[config.mk]
export PLATFORM = ihp-sg13g2
export DESIGN_NAME = div_sequencer_flat
export DESIGN_NICKNAME = d
export VERILOG_FILES = /design/src/rtl/div_sequencer_if.sv /design/src/rtl/div_sequencer.sv /design/src/flat_wrapper.sv
export SDC_FILE = /design/constraint.sdc
export NUM_CORES = 1
export LEC_CHECK = 0
export BUFFER_PORTS_ARGS = -buffer_cell sg13g2_buf_4
export CAP_MARGIN = 20
export CORE_AREA = 18 18 229 232
export DETAILED_ROUTE_END_ITERATION = 10
export DIE_AREA = 0 0 247 250
export HOLD_SLACK_MARGIN = 0.03
export PLACE_DENSITY_LB_ADDON = 0.12
export SLEW_MARGIN = 20
export SYNTH_ARGS = -nofsm -noshare
export SYNTH_HDL_FRONTEND = slang
export SYNTH_SLANG_ARGS = --single-unit
[constraint.sdc]
create_clock -name i_clk -period 2.4 [get_ports i_clk]
set_input_delay 0.12 -clock i_clk [delete_from_list [all_inputs] [get_ports i_clk]]
set_output_delay 0.12 -clock i_clk [all_outputs]
set_load 0.005 [all_outputs]
[src/rtl/div_sequencer_if.sv]
// Request/response bundle between the pipeline and the iterative divider.
// Latency: none, plain wires.
// Backpressure: in_valid/in_ready on the request side and out_valid/out_ready on the result side.
//
// Signals:
//   in_valid/in_ready  request handshake (master -> slave / slave -> master)
//   in1, in2, funct3   dividend, divisor, op select (4=DIV 5=DIVU 6=REM 7=REMU)
//   flush              synchronous abort from the pipeline
//   out_valid/out_ready result handshake (slave -> master / master -> slave)
//   out                quotient or remainder
//   busy               divider not idle
interface div_sequencer_if #(
    parameter int WIDTH = 32
);
    logic             in_valid;
    logic             in_ready;
    logic [WIDTH-1:0] in1;
    logic [WIDTH-1:0] in2;
    logic [2:0]       funct3;
    logic             flush;
    logic             out_valid;
    logic             out_ready;
    logic [WIDTH-1:0] out;
    logic             busy;

    // Pipeline side: issues requests, consumes results.
    modport master (
        output in_valid, in1, in2, funct3, flush, out_ready,
        input  in_ready, out_valid, out, busy
    );

    // Divider side.
    modport slave (
        input  in_valid, in1, in2, funct3, flush, out_ready,
        output in_ready, out_valid, out, busy
    );
endinterface

[src/rtl/div_sequencer.sv]
// Iterative restoring divider for the RV32M DIV/DIVU/REM/REMU group.
// Latency: WIDTH+2 edges from accept (accept edge counted); div-by-zero/overflow/illegal in 1 edge when EARLY_OUT=1.
// Backpressure: in_ready only in IDLE without flush; result held in DONE until out_ready.
//
// Ports:
//   i_clk    clock, all state on posedge
//   i_rst    asynchronous reset, active low
//   io_bus   div_sequencer_if.slave: request/result handshakes, flush, busy
module div_sequencer #(
    parameter int WIDTH     = 32,
    parameter bit EARLY_OUT = 1'b1
) (
    input  logic            i_clk,
    input  logic            i_rst,
    div_sequencer_if.slave  io_bus
);

    localparam int CW = (WIDTH > 1) ? $clog2(WIDTH) : 1;
    localparam logic [CW-1:0]    CNT_INIT = CW'(WIDTH - 1);
    localparam logic [WIDTH-1:0] MIN_VAL  = {1'b1, {(WIDTH-1){1'b0}}};

    typedef enum logic [1:0] {
        S_IDLE  = 2'd0,
        S_CALC  = 2'd1,
        S_FIXUP = 2'd2,
        S_DONE  = 2'd3
    } state_t;

    // ------------------------------------------------------------------
    // State and datapath registers
    // ------------------------------------------------------------------
    state_t           r_state;
    logic [CW-1:0]    r_cnt;
    logic [WIDTH-1:0] r_rem;        // partial remainder
    logic [WIDTH-1:0] r_quo;        // dividend shifts out the top, quotient bits shift in at the bottom
    logic [WIDTH-1:0] r_div;        // divisor magnitude
    logic             r_is_rem;     // 1: REM/REMU, 0: DIV/DIVU
    logic             r_neg_q;
    logic             r_neg_r;
    logic             r_spec;       // special case: result fixed at accept
    logic [WIDTH-1:0] r_spec_val;
    logic [WIDTH-1:0] r_out;
    logic             r_out_valid;
    logic             r_busy;

    // ------------------------------------------------------------------
    // Request decode (only meaningful on the accept edge)
    // ------------------------------------------------------------------
    logic             w_in_ready;
    logic             w_accept;
    logic             w_signed;
    logic             w_is_rem;
    logic             w_legal;
    logic             w_in1_neg;
    logic             w_in2_neg;
    logic [WIDTH-1:0] w_abs1;
    logic [WIDTH-1:0] w_abs2;
    logic             w_div0;
    logic             w_ovf;
    logic             w_spec;
    logic [WIDTH-1:0] w_spec_val;

    // Gating with the reset keeps in_ready low while the block is held in reset.
    assign w_in_ready = (r_state == S_IDLE) & ~io_bus.flush & i_rst;
    assign w_accept   = io_bus.in_valid & w_in_ready;

    // funct3[0]=0 selects the signed variants, funct3[1] selects remainder.
    assign w_signed   = ~io_bus.funct3[0];
    assign w_is_rem   = io_bus.funct3[1];
    assign w_legal    = io_bus.funct3[2];

    assign w_in1_neg  = w_signed & io_bus.in1[WIDTH-1];
    assign w_in2_neg  = w_signed & io_bus.in2[WIDTH-1];
    // |MIN| wraps to MIN, which is the correct magnitude when read unsigned.
    assign w_abs1     = w_in1_neg ? (~io_bus.in1 + 1'b1) : io_bus.in1;
    assign w_abs2     = w_in2_neg ? (~io_bus.in2 + 1'b1) : io_bus.in2;

    assign w_div0     = (io_bus.in2 == '0);
    assign w_ovf      = w_signed & (io_bus.in1 == MIN_VAL) & (io_bus.in2 == '1);
    assign w_spec     = ~w_legal | w_div0 | w_ovf;

    always_comb begin
        w_spec_val = '0;
        if (!w_legal) begin
            w_spec_val = '0;
        end else if (w_div0) begin
            w_spec_val = w_is_rem ? io_bus.in1 : '1;
        end else if (w_ovf) begin
            w_spec_val = w_is_rem ? '0 : MIN_VAL;
        end
    end

    // ------------------------------------------------------------------
    // One restoring step per CALC cycle
    // ------------------------------------------------------------------
    logic [WIDTH:0]   w_rem_t;
    logic             w_ge;
    logic [WIDTH-1:0] w_sub;

    assign w_rem_t = {r_rem, r_quo[WIDTH-1]};
    assign w_ge    = (w_rem_t >= {1'b0, r_div});
    // When w_ge holds the true difference is below 2^WIDTH, so the low
    // WIDTH bits of the subtraction are exact.
    assign w_sub   = w_rem_t[WIDTH-1:0] - r_div;

    // ------------------------------------------------------------------
    // Sign fixup. A special case that ran the full sequence (EARLY_OUT=0)
    // still reports the architectural value captured at accept, since the
    // raw restoring result for a zero divisor is not sign-correct.
    // ------------------------------------------------------------------
    logic [WIDTH-1:0] w_fix;

    always_comb begin
        w_fix = '0;
        if (r_spec) begin
            w_fix = r_spec_val;
        end else if (r_is_rem) begin
            w_fix = r_neg_r ? (~r_rem + 1'b1) : r_rem;
        end else begin
            w_fix = r_neg_q ? (~r_quo + 1'b1) : r_quo;
        end
    end

    // ------------------------------------------------------------------
    // Sequencer
    // ------------------------------------------------------------------
    always_ff @(posedge i_clk or negedge i_rst) begin
        if (!i_rst) begin
            r_state     <= S_IDLE;
            r_cnt       <= '0;
            r_rem       <= '0;
            r_quo       <= '0;
            r_div       <= '0;
            r_is_rem    <= 1'b0;
            r_neg_q     <= 1'b0;
            r_neg_r     <= 1'b0;
            r_spec      <= 1'b0;
            r_spec_val  <= '0;
            r_out       <= '0;
            r_out_valid <= 1'b0;
            r_busy      <= 1'b0;
        end else if (io_bus.flush) begin
            // Abort from any state. A result popped in the same cycle was
            // already taken by the consumer; only the state is discarded.
            r_state     <= S_IDLE;
            r_out_valid <= 1'b0;
            r_busy      <= 1'b0;
        end else begin
            case (r_state)
                S_IDLE: begin
                    if (w_accept) begin
                        r_is_rem   <= w_is_rem;
                        r_neg_q    <= w_signed & ~w_is_rem & (io_bus.in1[WIDTH-1] ^ io_bus.in2[WIDTH-1]);
                        r_neg_r    <= w_signed &  w_is_rem &  io_bus.in1[WIDTH-1];
                        r_rem      <= '0;
                        r_quo      <= w_abs1;
                        r_div      <= w_abs2;
                        r_spec     <= w_spec;
                        r_spec_val <= w_spec_val;
                        r_cnt      <= CNT_INIT;
                        r_busy     <= 1'b1;
                        if (EARLY_OUT && w_spec) begin
                            r_out       <= w_spec_val;
                            r_out_valid <= 1'b1;
                            r_state     <= S_DONE;
                        end else begin
                            r_state     <= S_CALC;
                        end
                    end
                end

                S_CALC: begin
                    r_rem <= w_ge ? w_sub : w_rem_t[WIDTH-1:0];
                    r_quo <= {r_quo[WIDTH-2:0], w_ge};
                    if (r_cnt == '0) begin
                        r_state <= S_FIXUP;
                    end else begin
                        r_cnt <= r_cnt - CW'(1);
                    end
                end

                S_FIXUP: begin
                    r_out       <= w_fix;
                    r_out_valid <= 1'b1;
                    r_state     <= S_DONE;
                end

                S_DONE: begin
                    // out is left untouched after the pop.
                    if (io_bus.out_ready) begin
                        r_out_valid <= 1'b0;
                        r_busy      <= 1'b0;
                        r_state     <= S_IDLE;
                    end
                end

                default: begin
                    r_state     <= S_IDLE;
                    r_out_valid <= 1'b0;
                    r_busy      <= 1'b0;
                end
            endcase
        end
    end

    assign io_bus.in_ready  = w_in_ready;
    assign io_bus.out_valid = r_out_valid;
    assign io_bus.out       = r_out;
    assign io_bus.busy      = r_busy;

endmodule
[src/flat_wrapper.sv]
// flat-port wrapper written by rule: the top's interface ports become plain ports
module div_sequencer_flat 
#(
    parameter int WIDTH     = 32,
    parameter bit EARLY_OUT = 1'b1
)
  (i_clk, i_rst, io_bus_in_valid, io_bus_in1, io_bus_in2, io_bus_funct3, io_bus_flush, io_bus_out_ready, io_bus_in_ready, io_bus_out_valid, io_bus_out, io_bus_busy);
  div_sequencer_if #(.WIDTH(WIDTH)) io_bus_i ();
  input  logic i_clk;
  input  logic i_rst;
  input wire logic [$bits(io_bus_i.in_valid)-1:0] io_bus_in_valid;
  input wire logic [$bits(io_bus_i.in1)-1:0] io_bus_in1;
  input wire logic [$bits(io_bus_i.in2)-1:0] io_bus_in2;
  input wire logic [$bits(io_bus_i.funct3)-1:0] io_bus_funct3;
  input wire logic [$bits(io_bus_i.flush)-1:0] io_bus_flush;
  input wire logic [$bits(io_bus_i.out_ready)-1:0] io_bus_out_ready;
  output wire logic [$bits(io_bus_i.in_ready)-1:0] io_bus_in_ready;
  output wire logic [$bits(io_bus_i.out_valid)-1:0] io_bus_out_valid;
  output wire logic [$bits(io_bus_i.out)-1:0] io_bus_out;
  output wire logic [$bits(io_bus_i.busy)-1:0] io_bus_busy;
  assign io_bus_i.in_valid = io_bus_in_valid;
  assign io_bus_i.in1 = io_bus_in1;
  assign io_bus_i.in2 = io_bus_in2;
  assign io_bus_i.funct3 = io_bus_funct3;
  assign io_bus_i.flush = io_bus_flush;
  assign io_bus_i.out_ready = io_bus_out_ready;
  assign io_bus_in_ready = io_bus_i.in_ready;
  assign io_bus_out_valid = io_bus_i.out_valid;
  assign io_bus_out = io_bus_i.out;
  assign io_bus_busy = io_bus_i.busy;
  div_sequencer #(.WIDTH(WIDTH), .EARLY_OUT(EARLY_OUT)) u_core (.i_clk(i_clk), .i_rst(i_rst), .io_bus(io_bus_i));
endmodule
# [Word level (Yosys, flattened, before mapping)]
# Index checks and enable logic that the tools add are counted.
[totals] reg_bits=173 latch_bits=0 mem_bits_rw=0 rom_bits=0 input_bits=72 n_memories=0
[op_classes] n_addsub=6 n_mul=0 div=0 order_cmp=1 n_eq_ne=12 shift=0 n_mux=36 bitwise_logic=22 reduce_logical=14
[ops] op="$mux W32" count=16
[ops] op="$pmux W32 S2" count=3
[ops] op="$add A32 B1 Y32 const B" count=4
[ops] op="$not A32 Y32" count=4
[ops] op="$eq A32 B32 Y1 const B" count=2
[ops] op="$ge A33 B32 Y1" count=1
[ops] op="$logic_not A32 Y1" count=1
[ops] op="$sub A32 B32 Y32" count=1
[ops] op="$reduce_and A3 Y1" count=4
[ops] op="$reduce_and A4 Y1" count=3
[ops] op="$and A1 B1 Y1" count=11
[ops] op="$mux W2" count=5
[ops] op="$mux W5" count=2
[ops] op="$pmux W5 S2" count=1
[ops] op="$ne A3 B2 Y1 const B" count=3
[ops] op="$pmux W2 S4" count=1
[ops] op="$mux W1" count=6
[ops] op="$logic_not A5 Y1" count=1
[ops] op="$sub A5 B1 Y5 const B" count=1
[ops] op="$eq A2 B2 Y1 const B" count=2
[ops] op="$ne A2 B1 Y1 const B" count=2
[ops] op="$not A1 Y1" count=4
[ops] op="$reduce_bool A2 Y1" count=2
[ops] op="$reduce_bool A4 Y1" count=1
[ops] op="9 further kinds" count=10

# [Longest topological paths before layout]
# Gate-level depths: netlist of the first run.
[depth] word_depth=9 ltp_mapped=17 depth_no_buf=11

# [Worst setup path after synthesis of the first run]
# OpenSTA, ideal clock, no wires.
[synth_timing] path_kind="input port to flip-flop" start="input port io_bus_in1[2]" end="register u_core.r_out[16] (netlist: u_core.io_bus.out[16])" t_arrival_ns=2.012 required_ns=2.283 slack_ns=0.271 path_stages=17 cell_sequence="buf_4 > or4_1 > or4_1 > buf_4 > nor4_2 > nand4_1 > buf_2 > or4_1 > buf_4 > or4_1 > nand4_1 > nand2_2 > or2_1 > buf_8 > buf_8 > a221oi_1 > a21o_1"
[synth_between] elab_chain_cells=9 word_cells_on_any_way=12 cone_classes="eq/ne: 2; mux: 6; bitwise: 3; reduce/logical: 1"
[synth_lines] item="start: declaration" line="flat_wrapper.sv:12" text="input wire logic [$bits(io_bus_i.in1)-1:0] io_bus_in1;"
[synth_lines] item="$eq A32 B32 Y1 *" line="div_sequencer.sv:79" text="assign w_ovf = w_signed & (io_bus.in1 == MIN_VAL) & (io_bus.in2 == '1);"
[synth_lines] item="$and A1 B1 Y1 * (2 in a row)" line="div_sequencer.sv:79"
[synth_lines] item="$mux W32" line="div_sequencer.sv:88" text="end else if (w_ovf) begin"
[synth_lines] item="$mux W32" line="div_sequencer.sv:86" text="end else if (w_div0) begin"
[synth_lines] item="$mux W32" line="div_sequencer.sv:84" text="if (!w_legal) begin"
[synth_lines] item="$mux W32" line="div_sequencer.sv:162" text="if (EARLY_OUT && w_spec) begin"
[synth_lines] item="$mux W32" line="div_sequencer.sv:151" text="if (w_accept) begin"
[synth_lines] item="$pmux W32 S2" line="div_sequencer.sv:149" text="case (r_state)"
[synth_lines] item="end signal: assignment" line="div_sequencer.sv:163" text="r_out <= w_spec_val;"
[synth_lines] item="end signal: assignment" line="div_sequencer.sv:183" text="r_out <= w_fix;"
[synth_lines] item="end: declaration" line="div_sequencer.sv:42" text="logic [WIDTH-1:0] r_out;"
# Every way passes the cells marked *; elsewhere a longest branch is shown, timed or not. The select of a mux whose other input is x is not followed.
# A chain may end at the register's enable or synchronous reset.

# [Worst setup path in the final report of the first run]
[layout_timing] start="input port io_bus_in1[7]" end="register u_core.r_quo[24]"
[layout_between] elab_chain_cells=5
[layout_lines] item="$not A32 Y32" line="div_sequencer.sv:75" text="assign w_abs1 = w_in1_neg ? (~io_bus.in1 + 1'b1) : io_bus.in1;"
[layout_lines] item="$add A32 B1 Y32" line="div_sequencer.sv:75"
[layout_lines] item="$mux W32" line="div_sequencer.sv:75"
[layout_lines] item="$mux W32" line="div_sequencer.sv:151"
[layout_lines] item="$pmux W32 S2" line="div_sequencer.sv:149"
[layout_lines] item="end signal: assignment" line="div_sequencer.sv:156" text="r_quo <= w_abs1;"
[layout_lines] item="end signal: assignment" line="div_sequencer.sv:174" text="r_quo <= {r_quo[WIDTH-2:0], w_ge};"
[layout_lines] item="end: declaration" line="div_sequencer.sv:35" text="logic [WIDTH-1:0] r_quo;"
# Every way passes these cells. The select of a mux whose other input is x is not followed.

==> flow_metrics.tcl, run 1 <==
set metrics [dict create \
    status "finished with violations" \
    violations "max-fanout violations" \
    start_util 0.543 \
    area_delta_synth_final_pct 16.7 \
    drv_fanout 1 \
    root_buffer "buf_8" \
    wl_metal4_um 2300 \
    path_max_fanout 4 \
    setup_viol 0 \
    drv_cap 0 \
    cts_tree "built" \
    slew_headroom 0.826 \
    nWellTaps 0 \
    dieArea_mm2 0.0618 \
    grt_setup_unrepaired "true" \
    timing.rr.start "u_core.r_rem[19]$_DFFE_PN0P_" \
    path_cells "dlygate4sd3_1 > buf_4 > or3_1 > or4_1 > nor4_2 > nand4_1 > buf_2 > buf_1 > buf_1 > buf_1 > buf_1 > buf_1 > buf_1 > buf_1 > buf_1 > buf_1 > buf_1 > buf_1 > buf_1 > buf_1 > o21ai_1 > xor2_1 > o21ai_1" \
    slowest_delay_ns 0.38 \
    p_sw_uw 2500 \
    power_uw 9870 \
    vdd_ir_drop_max_uv 6180 \
    synth_area_mm2 0.0242 \
    antenna_left 0 \
    whs_ns 0.0539 \
    placed_area_mm2 0.0253 \
    track_usage 0.122 \
    fin_cells 2047 \
    viasPerCell 6.50 \
    core_mm2 0.0446 \
    path_common_cell "buf_1" \
    ys_seq_elements 173 \
    hold_violations 0 \
    n_antenna_cell 0 \
    power_density_mw_per_mm2 349 \
    drtPass1Iterations 5 \
    p_seq_frac 0.491 \
    final_cell_mix "o21ai_1 (277), nand2_1 (227), buf_1 (227)" \
    max_slew.worst_pin.slew_ns 0.436 \
    synthCells 1826 \
    min_path_type "input pin to flip-flop" \
    critPathArrivalTime_ns 2.62 \
    io_pins 107 \
    grt_max_degree 17 \
    drt_iter0_drc 1058 \
    cts_max_level 5 \
    finalWirelength_um 57700 \
    stdcell_area_mm2 0.0282 \
    layout_commonest_cell "o21ai_1" \
    cp-startpoint "io_bus_in1[7]" \
    routedWlPerCell_um 28.2 \
    highest_layer "Metal5" \
    grt_pass1_wl_um 88600 \
    final_nets 2108 \
    grt_pass1_vias 13200 \
    clk_latency_ns 0.38 \
    drive_gt1_frac 0.0997 \
    r2r_cells 15 \
    syn_area_per_cell_um2 13.3 \
    clk_pin_slew_ns 0.03 \
    post-dp-hpwl_um 45500 \
    clockPowerShare 0.303 \
    n_fill_cell 2328 \
    dieHeight_um 250 \
    ys_seq_area_frac 0.350 \
    drc 0 \
    synth_cell_type_count 34 \
    p_comb_frac 0.206 \
    r2r-end "u_core.r_rem[15]$_DFFE_PN0P_" \
    port_buffers 106 \
    worstSetupEndpointType "flip-flop" \
    wl_metal2_um 28800 \
    antenna_found_initial 0 \
    row_count 56 \
    p_sw_frac 0.253 \
    p_leak_uw 1.21 \
    vias 13300 \
    slowest_stage "dlygate4sd3_1" \
    wl_metal3_um 26600 \
    skew_ns 0.0139 \
    clock_path_buffers 3 \
    gp_congestion 0.493 \
    period_share 0.987 \
    max_freq_mhz 422 \
    die_w_um 247 \
    synth-warning-count 1 \
    syn_nets 1898 \
    internal_power_uw 7370 \
    setup.worst_path.end "u_core.r_quo[24]$_DFFE_PN0P_" \
    crit_type "input pin to flip-flop" \
    clock_sink_count 173 \
    dp_cells 1884 \
    period_needed_ns 2.37 \
    ff2ff_setup_slack_ns 0.13 \
    tns_ns 0 \
    cp-start-kind "input pin" \
    overflow 0 \
    ys.flop_type "dfrbpq_1" \
    maxSlewViolCount 0 \
    cp_data_required_time_ns 2.65 \
    cts_made_buffers 49 \
]
layer usage:
| layer | track usage | vias to the layer above |
|---|---|---|
| Metal3 | 0.201 | 420 |
| Metal2 | 0.300 | 6197 |
| Metal4 | 0.0000715 | 15 |
| Metal5 | 0 | - |
| Metal1 | - | 6672 |
Yosys cell counts (9+ instances only):
library cell | number | share of area
and2_1 | 18 | 0.0067
nor2_1 | 111 | 0.033
nand4_1 | 30 | 0.013
a221oi_1 | 25 | 0.015
or2_1 | 16 | 0.0060
or4_1 | 14 | 0.0084
buf_1 | 215 | 0.064
xor2_1 | 41 | 0.025
nand3b_1 | 9 | 0.0047
a22oi_1 | 42 | 0.019
nand2b_1 | 57 | 0.021
a21oi_1 | 105 | 0.039
dfrbpq_1 | 173 | 0.35
nor2b_1 | 36 | 0.013
buf_4 | 19 | 0.011
nand3_1 | 37 | 0.014
xnor2_1 | 135 | 0.081
nand2_1 | 227 | 0.068
o21ai_1 | 277 | 0.10
a21o_1 | 25 | 0.013
inv_1 | 59 | 0.013
nor4_1 | 25 | 0.011
nor3_1 | 53 | 0.020
or3_1 | 11 | 0.0058
buf_2 | 23 | 0.0086
critical path, delay by kind of cell:
| kind | cells | cell delay, ns |
|---|---|---|
| simple gates | 4 | 0.75 |
| xor+xnor | 1 | 0.14 |
| buf+inv | 16 | 1.43 |
| compound gates | 2 | 0.18 |
layout make-up:
class | count | area (µm²) | area share
multi-input combinational | 1331 | 13300 | 0.469
inverter | 59 | 323 | 0.0114
clock buffer | 49 | 1500 | 0.0533
clock inverter | 13 | 70.8 | 0.00251
sequential | 173 | 8480 | 0.300
timing repair buffer | 422 | 4610 | 0.163
flip-flops by register name (all words and copies together) (netlist names), 2 cells and up:
signal,flops
u_core.io_bus.out,32
u_core.r_div,32
u_core.r_quo,32
u_core.r_rem,32
u_core.r_spec_val,32
u_core.r_cnt,5
u_core.r_state,2
metrics by stage:
step,setup slack (ns),utilization
3_3_place_gp,0.0241,0.566
2_1_floorplan,0.271,-
3_5_place_dp,-0.00125,0.566
6_report,0.0315,0.633
5_1_grt,-0.0975,0.633
4_1_cts,0.0143,0.625
kinds of logic (layout without fill, tap and decap cells):
family | Yosys count | after routing | synth area share
AOI/OAI and AO/OA | 475 | 475 | 0.191
xor gates and xnor gates | 176 | 176 | 0.106
buffers and inverters | 322 | 543 | 0.104
DFF | 173 | 173 | 0.350
muxes | 7 | 7 | 0.00525
and+or+nand+nor | 673 | 673 | 0.245
power groups by stage:
stage          sequential, µW  combinational (µW)  clock [µW]
2_1_floorplan            4560                1660           0
4_1_cts                  4830                1990        3000
5_1_grt                  4890                2240        3130
3_3_place_gp             4860                1880           0
6_report                 4850                2030        2990
3_5_place_dp             4870                1910           0
how the worst min path moves through the flow:
stage / start / endpoint / slack (ns) / cells past startpoint
floorplan: i_rst / u_core.io_bus.busy$_DFFE_PN0P_ / 0.22 / 0
global placement: u_core.r_spec_val[26]$_DFFE_PN0P_ / u_core.r_spec_val[26]$_DFFE_PN0P_ / 0.27 / 2
detailed placement: io_bus_flush / u_core.io_bus.out_valid$_DFFE_PN0P_ / 0.28 / 2
CTS: io_bus_in2[13] / u_core.r_div[13]$_DFFE_PN0P_ / 0.03 / 3
global route: io_bus_in2[30] / u_core.r_div[30]$_DFFE_PN0P_ / 0.04 / 4
finish: io_bus_in2[19] / u_core.r_div[19]$_DFFE_PN0P_ / 0.05 / 3
timing repair:
action,4_1_cts,5_1_grt
gates resized for setup,0,17
hold buffers,65,2
hold endpoints to repair,90,2
endpoints found under the setup margin,0,56
setup buffers,0,36
Note: power is estimated with default switching activity, not from simulation.
==> inputs of run 2 (changes only) <==
--- a/config.mk
+++ b/config.mk
@@ -12,6 +12,7 @@
 export DIE_AREA = 0 0 247 250
 export HOLD_SLACK_MARGIN = 0.03
 export PLACE_DENSITY_LB_ADDON = 0.12
+export RECOVER_POWER = 100
 export SLEW_MARGIN = 20
 export SYNTH_ARGS = -nofsm -noshare
 export SYNTH_HDL_FRONTEND = slang
==> constraint.sdc (replaced) <==
create_clock -name i_clk -period 2.4 [get_ports i_clk]
set_input_delay 0.12 -clock i_clk [delete_from_list [all_inputs] [get_ports i_clk]]
set_output_delay 0.12 -clock i_clk [all_outputs]
set_load 0.1 [all_outputs]
==> run 2 against run 1 <==
  * The flow still finishes with violations (max-fanout violations)
  * Core utilization is 0.63 points lower
  * Sequential cell count stayed put
  * First-iteration DRC count is 7.8% lower
  * Setup slack better by 0.0035 ns
  * Final cell count stayed put
  * Critical path depth stayed put
  * Wire length is 0.18% higher
  * Total power is 1.6% higher
  * Via count is 0.27% higher
  * Count of clock-buffer cells in the layout stayed put
  * Critical path type unchanged
  * Highest routed layer unchanged
==> flow_metrics.tcl, run 2 (synthesis results as in run 1) <==
set metrics [dict create \
    vias 13300 \
    final_cell_mix "o21ai_1 (277), buf_1 (264), nand2_1 (227)" \
    routedWlPerCell_um 28.2 \
    drv_fanout 1 \
    root_buffer "buf_8" \
    placed_area_mm2 0.0253 \
    dp_cells 1884 \
    busiest_layer "Metal2" \
    r2r-end "u_core.io_bus.out[16]$_DFFE_PN0P_" \
    period_needed_ns 2.37 \
    use_metal2 0.300 \
    grt_pass1_vias 13200 \
    slew_headroom 0.823 \
    grtUsagemetal3 0.201 \
    port_buffers 106 \
    dieHeight_um 250 \
    vdd_ir_drop_max_uv 6230 \
    viasPerCell 6.52 \
    maxSlewViolCount 0 \
    tns_ns 0 \
    timing.rr.start "u_core.r_quo[1]$_DFFE_PN0P_" \
    drc 0 \
    finalWirelength_um 57800 \
    hold_violations 0 \
    clk_latency_ns 0.38 \
    grt_use_metal4 0.0000715 \
    p_leak_uw 1.21 \
    cts_tree "built" \
    n_antenna_cell 0 \
    dieArea_mm2 0.0618 \
    path_max_fanout 4 \
    worstSetupEndpointType "flip-flop" \
    layout_commonest_cell "o21ai_1" \
    clock_path_buffers 3 \
    overflow 0 \
    die_w_um 247 \
    cp-start-kind "input pin" \
    period_share 0.985 \
    drtPass1Iterations 5 \
    nWellTaps 0 \
    clock_sink_count 173 \
    ff2ff_setup_slack_ns 0.13 \
    min_path_type "input pin to flip-flop" \
    max_slew.worst_pin.slew_ns 0.445 \
    post-dp-hpwl_um 45500 \
    area_delta_synth_final_pct 15.6 \
    grt_pass1_wl_um 88600 \
    violations "max-fanout violations" \
    hold_path_depth 3 \
    r2r_cells 11 \
    crit_type "input pin to flip-flop" \
    track_usage 0.122 \
    skew_ns 0.0133 \
    power_density_mw_per_mm2 359 \
    cts_made_buffers 49 \
    drv_cap 0 \
    gp_congestion 0.493 \
    fin_cells 2047 \
    io_pins 107 \
    cts_max_level 5 \
    setup_viol 0 \
    final_nets 2108 \
    core_mm2 0.0446 \
    status "finished with violations" \
    hold_start "io_bus_in2[19]" \
    drt_iter0_drc 976 \
    max_freq_mhz 423 \
    hold_path_end "u_core.r_div[19]$_DFFE_PN0P_" \
    cp_data_required_time_ns 2.65 \
    antenna_found_initial 0 \
    start_util 0.543 \
    antenna_left 0 \
    stdcell_area_mm2 0.0280 \
    grt_setup_unrepaired "true" \
    row_count 56 \
    critPathArrivalTime_ns 2.62 \
    grt_max_degree 17 \
    drive_gt1_frac 0.0811 \
    clk_pin_slew_ns 0.03 \
]
## run 2: cell type report
cell class / count / area (µm²)
Timing Repair Buffer: 422 / 4350
Sequential cell: 173 / 8480
Multi-Input combinational cell: 1331 / 13200
Clock inverter: 13 / 70.8
Clock buffer: 49 / 1500
Fill cell: 2355 / 16600
Inverter: 59 / 323
## run 2: worst max-delay path by stage
stage	slack [ns]	end	depth (start not counted)	from
6_report	0.03	u_core.r_quo[24]$_DFFE_PN0P_	23	io_bus_in1[7]
3_3_place_gp	0.02	u_core.io_bus.out[3]$_DFFE_PN0P_	14	io_bus_in1[3]
3_5_place_dp	-0.001	u_core.io_bus.out[11]$_DFFE_PN0P_	14	io_bus_in1[3]
4_1_cts	0.01	u_core.io_bus.out[11]$_DFFE_PN0P_	15	io_bus_in1[3]
5_1_grt	-0.1	u_core.r_quo[24]$_DFFE_PN0P_	22	io_bus_in1[3]
2_1_floorplan	0.27	u_core.io_bus.out[16]$_DFFE_PN0P_	17	io_bus_in1[2]
## run 2: timing repair
item                                    4_1_cts  5_1_grt
gates resized for setup                       0       17
endpoints found under the setup margin        0       56
endpoints found under the hold margin        90        2
setup buffers                                 0       36
hold buffers                                 65        2
## run 2: worst max-delay path, cell delays in order
cell           delay, ns
dlygate4sd3_1       0.38
buf_4               0.09
or3_1               0.14
or4_1               0.22
nor4_2              0.24
nand4_1             0.14
buf_2               0.13
buf_1               0.07
buf_1               0.06
buf_1               0.07
buf_1               0.06
buf_1               0.06
buf_1               0.06
buf_1               0.06
buf_1               0.06
buf_1               0.06
buf_1               0.06
buf_1               0.07
buf_1               0.07
buf_1               0.07
o21ai_1             0.12
xor2_1              0.14
o21ai_1             0.06
## run 2: through the flow
stage                util  hold slack, ns  power [µW]  setup WS, ns
floorplan               -           0.217        6400         0.267
global placement    0.566           0.273        6940        0.0241
detailed placement  0.566           0.275        6970      -0.00125
CTS                 0.625          0.0301       10000        0.0143
global route        0.627          0.0393       10400       -0.0975
finish              0.627          0.0527       10000        0.0349
## run 2: power by group
group	switching (µW)	internal [µW]	total, µW
registers	379	4470	4840
logic	1310	874	2190
clock network	1000	1990	3000
## run 2: metal layers
layer / wire length, µm / part of all wire
Metal2: 28800 / 0.50
Metal3: 26500 / 0.46
Metal4: 2290 / 0.040
Metal5: 159 / 0.0027
==> inputs of run 3 (changes only) <==
--- a/config.mk
+++ b/config.mk
@@ -5,14 +5,16 @@
 export SDC_FILE = /design/constraint.sdc
 export NUM_CORES = 1
 export LEC_CHECK = 0
+export ABC_AREA = 1
 export BUFFER_PORTS_ARGS = -buffer_cell sg13g2_buf_4
 export CAP_MARGIN = 20
-export CORE_AREA = 18 18 229 232
+export CORE_AREA = 18 18 223 226
 export DETAILED_ROUTE_END_ITERATION = 10
-export DIE_AREA = 0 0 247 250
+export DIE_AREA = 0 0 241 244
 export HOLD_SLACK_MARGIN = 0.03
 export PLACE_DENSITY_LB_ADDON = 0.12
 export RECOVER_POWER = 100
+export REMOVE_ABC_BUFFERS = 1
 export SLEW_MARGIN = 20
 export SYNTH_ARGS = -nofsm -noshare
 export SYNTH_HDL_FRONTEND = slang
==> run 3 against run 2 <==
  * The flow finishes with violations (max-fanout violations, negative setup slack)
  * Die area decreased by 4.8%
  * Wire length increased by 7.7%
  * Sequential power increased by 29%
  * Combinational power increased to 3.7 times the previous value
  * Global-route usage increased by 0.85 points
  * Critical path depth increased by 19
  * Final area increased by 12%
  * Synthesized cell count decreased by 3.7%
  * Via count increased by 15%
  * Setup slack got worse by 1.3 ns
==> flow_metrics.tcl, run 3 <==
set metrics [dict create \
    drv_cap 0 \
    routedWlPerCell_um 24.9 \
    cp-start-kind "input pin" \
    clk_pin_slew_ns 0.03 \
    grt_pass1_wl_um 92100 \
    n_antenna_cell 0 \
    grt_pass1_vias 14300 \
    power_density_mw_per_mm2 557 \
    p_leak_uw 0.902 \
    viasPerCell 6.15 \
    row_count 54 \
    slowest_delay_ns 0.24 \
    yosysTopAreaCell "dfrbpq_1" \
    ys_seq_elements 173 \
    synthTopCellsByCount "a21oi_1 (236), nand2_1 (219), inv_1 (175)" \
    layout_commonest_cell "buf_1" \
    synth_cell_type_count 35 \
    hold_path_depth 4 \
    drive_gt1_frac 0.185 \
    r2r_cells 30 \
    track_usage 0.131 \
    final_cell_mix "buf_1 (611), nand2_1 (185), o21ai_1 (174)" \
    vias 15400 \
    overflow 0 \
    synth_comb_area_leader "simple AND/OR/NAND/NOR gates" \
    crit_type "input pin to flip-flop" \
    drt_iter0_drc 1214 \
    synth.most_common_cell "a21oi_1" \
    ys.flop_type "dfrbpq_1" \
    min_path_type "input pin to flip-flop" \
    hold_violations 0 \
    synth_area_mm2 0.0227 \
    synth_top_area_frac 0.373 \
    clock_sink_count 173 \
    root_buffer "buf_8" \
    gp_congestion 0.490 \
    tns_ns -96.66 \
    ff2ff_setup_slack_ns -0.78 \
    grt_max_degree 17 \
    hold_start "io_bus_in1[24]" \
    synth-simple-area-share 0.284 \
    io_pins 107 \
    nWellTaps 0 \
    skew_ns 0.00820 \
    power_uw 17400 \
    ys_top_cells_by_area "dfrbpq_1 (37%), a21oi_1 (9.4%), nand2_1 (7.0%)" \
    path_max_fanout 2 \
    cts_max_level 5 \
    vdd_ir_drop_max_uv 13100 \
    start_util 0.544 \
    die_w_um 241 \
    finalWirelength_um 62300 \
    hold_path_end "u_core.r_quo[24]$_DFFE_PN0P_" \
    critPathArrivalTime_ns 3.88 \
    fin_ws_ns -1.23 \
    setup_viol 117 \
    grt_setup_unrepaired "true" \
    cp-startpoint "io_bus_in2[1]" \
    ys_seq_area_frac 0.373 \
    synth-compound-area-share 0.190 \
    synth-warning-count 1 \
    final_nets 2562 \
    dieHeight_um 244 \
    cp_data_required_time_ns 2.65 \
    path_common_cell "buf_1" \
    timing.rr.start "u_core.r_rem[2]$_DFFE_PN0P_" \
    post-dp-hpwl_um 41100 \
    antenna_left 0 \
    drtPass1Iterations 5 \
    drv_fanout 1 \
    clk_latency_ns 0.37 \
    slew_headroom 0.821 \
    fin_util 0.750 \
    cts_tree "built" \
    worstSetupEndpointType "flip-flop" \
    port_buffers 106 \
    status "finished with violations" \
    drc 0 \
    synthCells 1758 \
    maxSlewViolCount 0 \
    violations "max-fanout violations, negative setup slack" \
    period_needed_ns 3.63 \
    max_slew.worst_pin.slew_ns 0.449 \
    max_freq_mhz 276 \
    antenna_found_initial 0 \
    clock_path_buffers 3 \
    core_mm2 0.0417 \
    cts_made_buffers 49 \
    period_share 1.51 \
    syn_area_per_cell_um2 12.9 \
    area_delta_synth_final_pct 37.8 \
    synth.mux.area_fraction 0.00727 \
    dieArea_mm2 0.0588 \
    synth_xor_area_frac 0.0434 \
    slowest_stage "nor3_1" \
    r2r-end "u_core.io_bus.out[30]$_DFFE_PN0P_" \
    whs_ns 0.0560 \
]
-- run 3: cell families (layout without fill, tap and decap cells) --
group | count (synthesis) | after routing
compound gates | 461 | 461
xor+xnor | 68 | 68
buf+inv | 302 | 1045
flops | 173 | 173
mux | 9 | 9
simple gates | 745 | 745
-- run 3: final cells by class --
type | count | area [µm²]
clock buffer | 49 | 1500
clock inverter | 13 | 70.8
fill | 1853 | 10400
inverter | 191 | 1160
multi-input combinational | 1283 | 12600
sequential | 173 | 8480
timing repair buffer | 792 | 7550
-- run 3: worst max path at each step --
| stage | to | slack, ns | cells after the start |
|---|---|---|---|
| 4_1_cts | u_core.io_bus.out[12]$_DFFE_PN0P_ | -0.81 | 39 |
| 3_5_place_dp | u_core.io_bus.out[1]$_DFFE_PN0P_ | -1.26 | 38 |
| 6_report | u_core.r_div[21]$_DFFE_PN0P_ | -1.23 | 42 |
| 5_1_grt | u_core.io_bus.out[18]$_DFFE_PN0P_ | -1.37 | 41 |
| 2_1_floorplan | u_core.io_bus.out[29]$_DFFE_PN0P_ | -2.96 | 13 |
| 3_3_place_gp | u_core.io_bus.out[0]$_DFFE_PN0P_ | -1.17 | 38 |
-- run 3: power by group --
group          total, µW  internal [µW]  switching, µW
Sequential          6220           5580            640
Clock               3010           1990           1010
Combinational       8210           3310           4900
Total              17400          10900           6560
-- run 3: layer usage --
metal | track usage | vias up | wire length (µm)
Metal3 | 0.187 | 866 | 24200
Metal1 | - | 7434 | -
Metal5 | 0 | - | 62
Metal2 | 0.344 | 7081 | 31700
Metal4 | 0.0131 | 10 | 6340
-- run 3: repair_timing --
| action | CTS | global route |
|---|---|---|
| cloned | 0 | 0 |
| resized for setup | 76 | 185 |
| pin swaps | 20 | 60 |
| endpoints found under the hold margin | 40 | 0 |
| setup buffers | 205 | 108 |
| endpoints found under the setup margin | 103 | 111 |
| hold buffers | 34 | 0 |
-- run 3: stage by stage --
stage / setup WS [ns] / cell area [µm²] / std cells
6_report: -1.23 / 31300 / 2501
5_1_grt: -1.37 / 31300 / 2501
4_1_cts: -0.814 / 30400 / 2478
3_5_place_dp: -1.26 / 26300 / 2177
3_3_place_gp: -1.17 / 26300 / 2177
2_1_floorplan: -2.96 / 21500 / 1647
-- run 3: critical path: cells and delay by family --
family                    cells  cell delay [ns]
and+or+nand+nor              17             1.89
buffers and inverters        23             1.69
xor gates and xnor gates      1             0.11
AOI/OAI and AO/OA             1             0.07
